--- config.mk ---
export PLATFORM = asap7
export DESIGN_NAME = iter_array_multiplier
export DESIGN_NICKNAME = d
export VERILOG_FILES = /design/src/rtl/mult_pkg.sv /design/src/rtl/mult_addsub_row.sv /design/src/rtl/iter_array_multiplier.sv
export SDC_FILE = /design/constraint.sdc
export NUM_CORES = 1
export LEC_CHECK = 0
export BUFFER_PORTS_ARGS = -buffer_cell BUFx2_ASAP7_75t_R
export CAP_MARGIN = 20
export CORE_MARGIN = 1
export CORE_UTILIZATION = 39
export CORNER = BC
export CTS_CLUSTER_DIAMETER = 40
export DETAILED_ROUTE_END_ITERATION = 10
export GPL_ROUTABILITY_DRIVEN = 1
export MAX_ROUTING_LAYER = M5
export PLACE_DENSITY_LB_ADDON = 0.05
export SETUP_SLACK_MARGIN = 30.0
export SLEW_MARGIN = 15
export SYNTH_ARGS = -nofsm -noshare
export SYNTH_HDL_FRONTEND = slang
export SYNTH_HIERARCHICAL = 1
export SYNTH_MINIMUM_KEEP_SIZE = 0
export SYNTH_SLANG_ARGS = --single-unit
--- constraint.sdc ---
# times in ps, capacitances in fF
create_clock -name clk -period 340 [get_ports clk]
set_clock_uncertainty 15 [all_clocks]
set_input_delay 51 -clock clk [delete_from_list [all_inputs] [get_ports clk]]
set_output_delay 51 -clock clk [all_outputs]
set_load 0.5 [all_outputs]
--- src/rtl/mult_pkg.sv ---
// Shared definitions for the iterative multiplier family.
package mult_pkg;

  typedef enum logic [1:0] {
    IDLE = 2'd0,
    RUN  = 2'd1,
    DONE = 2'd2
  } mult_state_t;

  // Counter must hold 0..WIDTH-1 with headroom for the last-iteration compare.
  function automatic int cnt_width(input int width);
    return $clog2(width) + 1;
  endfunction

endpackage

--- src/rtl/mult_addsub_row.sv ---
// One partial-product row: adds or subtracts the multiplicand onto the accumulator high part.
module mult_addsub_row
  import mult_pkg::*;
#(
  parameter int WIDTH = 4
) (
  input  logic [WIDTH:0]   high,
  input  logic [WIDTH-1:0] mcand,
  input  logic             is_signed,
  input  logic             add_en,
  input  logic             sub,
  output logic [WIDTH:0]   sum,
  output logic             shift_in
);

  logic [WIDTH:0]   mext;
  logic [WIDTH:0]   operand;
  logic [WIDTH+1:0] full;

  always_comb begin
    mext    = is_signed ? {mcand[WIDTH-1], mcand} : {1'b0, mcand};
    operand = sub ? ~mext : mext;
    full    = {1'b0, high} + {1'b0, operand} + {{(WIDTH+1){1'b0}}, sub};
    if (add_en) begin
      sum = full[WIDTH:0];
    end else begin
      sum = high;
    end
    // Signed rows shift in the sign of the W+1-bit sum; unsigned rows shift in the carry.
    if (is_signed) begin
      shift_in = sum[WIDTH];
    end else begin
      shift_in = add_en ? full[WIDTH+1] : 1'b0;
    end
  end

endmodule

--- src/rtl/iter_array_multiplier.sv ---
// Multi-cycle radix-2 shift-add multiplier with valid/ready handshakes on both sides.
module iter_array_multiplier
  import mult_pkg::*;
#(
  parameter int WIDTH = 4
) (
  input  logic               clk,
  input  logic               rst,
  input  logic               in_valid,
  output logic               in_ready,
  input  logic [WIDTH-1:0]   a,
  input  logic [WIDTH-1:0]   b,
  input  logic               is_signed,
  output logic               out_valid,
  input  logic               out_ready,
  output logic [2*WIDTH-1:0] prod
);

  localparam int CNT_W = cnt_width(WIDTH);

  mult_state_t      state, state_next;
  logic [CNT_W-1:0] cnt;
  logic [2*WIDTH:0] acc;
  logic [2*WIDTH:0] acc_step;
  logic [WIDTH-1:0] mcand;
  logic             sgn;
  logic             last;
  logic             accept;
  logic [WIDTH:0]   row_sum;
  logic             row_shift_in;

  assign last   = (cnt == CNT_W'(WIDTH - 1));
  assign accept = in_valid & in_ready;

  mult_addsub_row #(
    .WIDTH(WIDTH)
  ) u_row (
    .high      (acc[2*WIDTH:WIDTH]),
    .mcand     (mcand),
    .is_signed (sgn),
    .add_en    (acc[0]),
    .sub       (sgn & last),
    .sum       (row_sum),
    .shift_in  (row_shift_in)
  );

  assign acc_step = {row_shift_in, row_sum, acc[WIDTH-1:1]};

  always_comb begin
    state_next = state;
    case (state)
      IDLE:    if (accept) state_next = RUN;
      RUN:     if (last) state_next = DONE;
      DONE:    if (out_ready) state_next = IDLE;
      default: state_next = IDLE;
    endcase
  end

  always_ff @(posedge clk) begin
    if (rst) begin
      state     <= IDLE;
      in_ready  <= 1'b1;
      out_valid <= 1'b0;
      prod      <= '0;
      cnt       <= '0;
      acc       <= '0;
      mcand     <= '0;
      sgn       <= 1'b0;
    end else begin
      state     <= state_next;
      in_ready  <= (state_next == IDLE);
      out_valid <= (state_next == DONE);
      if (state == IDLE && accept) begin
        mcand <= a;
        sgn   <= is_signed;
        acc   <= {{(WIDTH+1){1'b0}}, b};
        cnt   <= '0;
      end else if (state == RUN) begin
        acc <= acc_step;
        if (last) begin
          prod <= acc_step[2*WIDTH-1:0];
        end else begin
          cnt <= cnt + 1'b1;
        end
      end
    end
  end

endmodule

==> flow_summary.yaml, run 1 <==
global_route:
  grt_pass1_wl_microns: 865
  grt_max_degree: 22
  grt_pass1_vias: 1798
  grt_usage_pct: 8.472
  overflow: 0
clock_network:
  cts_tree: "done"
  clockRootBuffer: "BUFx2"
  clk_pin_slew_ps: 39
  hold_buffers: 0
  ctsHtreeMaxLevel: 1
  cts_buffers: 3
  cts_buffer_depth: 2
  insertion_delay_ps: 40
  clkSinkCount: 28
detailed_routing:
  routedWlPerCell_microns: 1.847
  routed_wl_microns: 545
  drtPass1Iterations: 3
  drtIter0Drc: 80
  vias: 1969
  detail-route-antenna-nets: 0
  route.detailed.drc: 0
  avgViaCountPerCell: 6.675
yosys:
  yosysSeqAreaShare_pct: 30.87
  yosysWarnings: 33
  synth.area.top_cells: "DFFHQNx1 (31%), OA211x2 (7.1%), INVx1 (6.6%)"
  synth_area_leader_cell: "DFFHQNx1"
  synth-seq-cells: 28
  synth_fp_nets: 230
  avgSynthCellArea_sq_um: 0.1224
  syn_inst: 216
  syn_area_sq_um: 26.45
  synth_top_area_share_pct: 30.87
  synthFlopType: "DFFHQNx1"
  synth_cell_types: 34
  async_flop_share_pct: 0
cells_and_area:
  area_delta_synth_final_pct: 10.81
  fillCellCount: 360
  nets: 250
  antenna_cells: 0
  drive_above_1_share_pct: 37.02
  seq_area_sq_um: 8.165
  layoutNonFillerInstCount: 295
  multi_input_area_sq_um: 14.92
placed_design:
  io_buffers: 22
  dp_worst_setup_slack_ps: 21.89
  place_congestion: 0.5739
  dp_cells: 289
  dp_hpwl_microns: 402.1
sta:
  clock.fmax_mhz: 3327
  rsz0062_at_grt: "no"
  fin_ws_ps: 39.39
  post-route-period-util_pct: 88.41
  hold_viol: 0
  hold_ws_ps: 12.40
  min_period_ps: 300.6
  worst_slew_pin_slew_ps: 115.6
  setup_tns_ps: 0
  relSlewSlack_pct: 63.87
  finalMaxSlewViolations: 0
  setup_viol_count_final: 0
worst_setup_path:
  criticalPathCategory: "flip-flop to flip-flop"
  worst_ep_required_time_ps: 364
  rr_worst_depth: 12
  critPathCapture: "acc[7]"
  r2r_slack_ps: 39
  max_stage_delay_ps: 52
  cp.depth: 12
  cpLargestDelayFamily: "simple AND/OR/NAND/NOR gates"
  crit_path_max_fanout: 5
  worstSetupEndpointType: "flip-flop"
  path_cells: "NOR2x1 -> AND3x4 -> INVx3 -> OAI21x1 -> FAx1 -> BUFx3 -> OAI22x1 -> AND4x1 -> AO21x1 -> XNOR2x2 -> OR3x1 -> OA211x2"
  rr_startpoint: "cnt[0]"
  path_buf_inv: 2
  cp-start-kind: "flip-flop"
  crit-reg2reg-capture: "acc[7]"
  crit_path_start: "cnt[0]"
  critPathSlowestCell: "DFFHQNx1"
  cp.arrival_ps: 325
floorplan:
  fp.dieW_microns: 10.24
  coreArea_sq_um: 66.48
  dieHeight_microns: 10.24
  rows: 30
  die-area_sq_um: 104.8
  io_pins: 23
  initial_utilization_pct: 39.78
pwr:
  intPower_mw: 0.1858
  ir_drop_mv: 2.034
  power.share.clock_pct: 20.5
  seq_power_share_pct: 51.7
  switching_share_pct: 32.13
  pwr-share-comb_pct: 27.7
  power.switching_mw: 0.08796
  cellPowerDensity_nw_per_um2: 9341
  p_leak_nw: 18.66
worst_hold_path:
  hold_class: "input pin to flip-flop"
job:
  drv_cap: 0
outcome:
  outcome: "finished, final reports clean"
[power groups by stage]
| stage | clock (mW) | combinational, mW | sequential [mW] |
|---|---|---|---|
| final | 0.0562 | 0.0759 | 0.142 |
| after global routing | 0.0589 | 0.0793 | 0.142 |
| after CTS | 0.0565 | 0.0757 | 0.142 |
| after detailed placement | 0 | 0.0751 | 0.146 |
| after global placement | 0 | 0.0744 | 0.146 |
| after floorplan | 0 | 0.0693 | 0.144 |
[sequential cells by signal (all words and copies together), names as in the netlist]
register	count
sgn	1
cnt	3
mcand	4
prod	8
out_valid	1
in_ready	1
acc	9
state	1
[layout make-up]
cell class | instances | share of cell area [%]
Sequential cell | 28 | 27.86
Tap cell | 60 | 5.970
Clock buffer | 3 | 0.7463
Multi-Input combinational cell | 131 | 50.90
Timing Repair Buffer | 28 | 7.264
Clock inverter | 1 | 0.2488
Inverter | 44 | 7.015
[how the worst min path moves through the flow]
| stage | start | endpoint | depth (start not counted) |
|---|---|---|---|
| global placement | prod[7] | prod[7] | 1 |
| CTS | rst | out_valid | 2 |
| global route | rst | out_valid | 2 |
| detailed placement | prod[0] | prod[0] | 1 |
| finish | rst | out_valid | 2 |
| floorplan | prod[0] | prod[0] | 1 |
[worst register-to-register path: stages (launching register included)]
cell and delay (ps):
DFFHQNx1 52, NOR2x1 16, AND3x4 25, INVx3 9
OAI21x1 14, FAx1 23, BUFx3 21, OAI22x1 15
AND4x1 25, AO21x1 13, XNOR2x2 26, OR3x1 18
OA211x2 27
[cell usage in the layout, fill, tap and decap left out, types with 3 or more instances in the layout]
master,count
AOI211x1,8
BUFx2,25
AO32x2,4
AO221x1,3
INVx1,40
NAND2x1,8
OR4x1,7
OAI21x1,3
INVx3,4
NOR2x1,4
AO21x1,11
DFFHQNx1,28
OR2x2,3
AND4x1,3
AND5x1,10
AND2x2,11
BUFx3,6
OA211x2,16
AND3x1,5
XNOR2x2,8
OR3x1,12
[synthesized netlist by cell type (4+ instances only)]
master	number
AND2x2	11
AND3x1	6
AND5x1	10
AO21x1	11
AO32x2	4
AOI211x1	8
BUFx2	4
BUFx6f	6
DFFHQNx1	28
INVx1	40
NAND2x1	8
NOR2x1	4
OA211x2	16
OR3x1	12
OR4x1	7
XNOR2x2	8
[metrics by stage]
| step | utilization (%) | total power [mW] | area (sq um) |
|---|---|---|---|
| 5_1_grt | 44.08 | 0.2803 | 29.31 |
| 3_5_place_dp | 43.20 | 0.2213 | 28.72 |
| 4_1_cts | 43.93 | 0.2737 | 29.20 |
| 6_report | 44.08 | 0.2737 | 29.31 |
| 2_1_floorplan | - | 0.2137 | 26.45 |
| 3_3_place_gp | 43.20 | 0.2206 | 28.72 |
[cell families (layout without fill, tap and decap cells)]
logic type / Yosys count / after routing / synth area share, %
compound gates: 52 / 52 / 24.42
xor+xnor: 10 / 10 / 6.064
fa+ha+maj: 2 / 2 / 1.268
buf+inv: 57 / 76 / 13.18
flops: 28 / 28 / 30.87
simple gates: 67 / 67 / 24.20
[what timing repair did]
action,4_1_cts,5_1_grt
gates resized for setup,1,1
setup buffers,2,0
endpoints found under the setup margin,3,3
pin swaps,2,4
[per-layer routing]
layer	track usage, %	vias up	routed length (microns)
M7	-	-	0
M5	1.376	0	13
M3	13.03	84	267
M1	-	795	-
M2	15.72	1076	239
M4	1.322	14	25
M6	-	0	0
No activity file was read; power rests on OpenSTA's default activity.
==> inputs of run 2 (changes only) <==
CORE_UTILIZATION = 25   (was 39)
==> run 2 against run 1 <==
  * Global-route usage down 2.2 points
  * Flip-flop and latch count unchanged
  * Clock-buffer cell count up 1
  * Largest power group unchanged
  * Non-clock buffer count up 3
  * Hold slack worse by 0.26 ps
==> flow_summary.yaml, run 2 (synthesized netlist as in run 1, its figures left out) <==
pwr:
  ir_drop_mv: 1.938
  p_leak_nw: 19.06
  cellPowerDensity_nw_per_um2: 9291
floorplan:
  fp.dieW_microns: 12.29
  coreArea_sq_um: 102.0
  io_pins: 23
  dieHeight_microns: 12.29
  initial_utilization_pct: 25.94
  rows: 37
  die-area_sq_um: 150.9
global_route:
  grt_max_degree: 22
  grt_usage_pct: 6.239
  grt_pass1_wl_microns: 927
  overflow: 0
  grt_pass1_vias: 1870
sta:
  setup_tns_ps: 0
  worst_slew_pin_slew_ps: 103.3
  post-route-period-util_pct: 88.72
  relSlewSlack_pct: 67.73
  setup_viol_count_final: 0
  rsz0062_at_grt: "no"
  fin_ws_ps: 38.36
  finalMaxSlewViolations: 0
  hold_viol: 0
  clock.fmax_mhz: 3315
  min_period_ps: 301.6
job:
  drv_cap: 0
clock_network:
  hold_buffers: 0
  insertion_delay_ps: 40
  clkSinkCount: 28
  cts_buffers: 3
  cts_buffer_depth: 2
  clockRootBuffer: "BUFx2"
  clk_pin_slew_ps: 37
  ctsHtreeMaxLevel: 1
  cts_tree: "done"
detailed_routing:
  route.m3.wl_microns: 272
  route.detailed.drc: 0
  wl_m2_microns: 281
  routed_wl_microns: 591
  drtIter0Drc: 55
  routedWlPerCell_microns: 1.894
  vias: 1980
  detail-route-antenna-nets: 0
  avgViaCountPerCell: 6.346
  drtPass1Iterations: 4
  dr_wl_m4_microns: 27
worst_setup_path:
  cp.arrival_ps: 323
  worstSetupEndpointType: "flip-flop"
  crit_path_max_fanout: 4
  worst_ep_required_time_ps: 361
  criticalPathCategory: "flip-flop to flip-flop"
  cp-start-kind: "flip-flop"
cells_and_area:
  layoutNonFillerInstCount: 312
  mostFrequentLayoutCells: "INVx1 (40), DFFHQNx1 (28), BUFx2 (25), OA211x2 (16), OR3x1 (12)"
  nets: 253
  drive_above_1_share_pct: 37.82
  antenna_cells: 0
  largest_reg_flops: 9
  layout.cells.most_common: "INVx1"
  top_register: "acc"
  area_delta_synth_final_pct: 13.12
  reg.largest.list: "acc (9), prod (8), mcand (4)"
outcome:
  outcome: "finished, final reports clean"
placed_design:
  dp_cells: 304
  dp_hpwl_microns: 433.5
  dp_worst_setup_slack_ps: 25.07
  io_buffers: 22
  place_congestion: 0.5553
worst_hold_path:
  hold_class: "input pin to flip-flop"
==> run 2: cell count changes in the layout (fill, tap and decap cells not counted), sizes merged <==
| cell | previous run | this run |
|---|---|---|
| INV | 45 | 44 |
| BUF | 31 | 35 |
==> run 2: power breakdown <==
part / switching [mW] / total [mW] / internal [mW]
logic: 0.0400 / 0.0772 / 0.0372
clock network: 0.0405 / 0.0597 / 0.0193
registers: 0.00602 / 0.141 / 0.135
==> run 2: metrics by stage <==
| stage | power, mW | instance area (sq um) | util, % | hold WS, ps |
|---|---|---|---|---|
| floorplan | 0.2137 | 26.45 | - | 23.99 |
| global placement | 0.2227 | 29.22 | 28.66 | 25.29 |
| detailed placement | 0.2219 | 29.22 | 28.66 | 25.38 |
| CTS | 0.2794 | 29.73 | 29.16 | 11.76 |
| global route | 0.2867 | 29.92 | 29.34 | 12.33 |
| finish | 0.2780 | 29.92 | 29.34 | 12.14 |
==> run 2: final timing paths <==
check	slack (ps)	from	end	depth (start not counted)
min reg2reg	27	prod[2]	prod[2]	1
min	12	out_ready	out_valid	3
max reg2reg	38	cnt[0]	prod[7]	12
max	38	cnt[0]	prod[7]	12
==> run 2: repair_timing <==
item,in CTS,in global routing
pin swaps,0,2
gates resized for setup,0,1
setup buffers,2,2
endpoints found under the setup margin,3,3
==> run 2: worst max-delay path, stage by stage, from the launching register on <==
cell      delay [ps]
DFFHQNx1          46
NOR2x1            13
AND3x2            27
XOR2x2            29
FAx1              23
NAND2x1           18
MAJx2             23
AND4x1            22
AO21x1            13
XNOR2x2           26
INVx1              6
AND5x1            28
AOI211x1           9
==> run 2: area by class of cell <==
cell class                 instances  area (sq um)
clock buffer                       4        0.3353
fill                             508         72.04
inverter                          44         2.056
multi-input combinational        131         14.81
sequential                        28         8.165
tap                               74         2.158
timing repair buffer              31         2.391
==> run 2: metal layers <==
layer | vias up | part of all wire, % | track usage, %
M2 | 1098 | 48 | 11.82
M1 | 801 | - | -
M4 | 8 | 4.6 | 1.383
M7 | - | 0 | -
M5 | 0 | 1.5 | 0.8246
M3 | 73 | 46 | 9.252
M6 | 0 | 0 | -
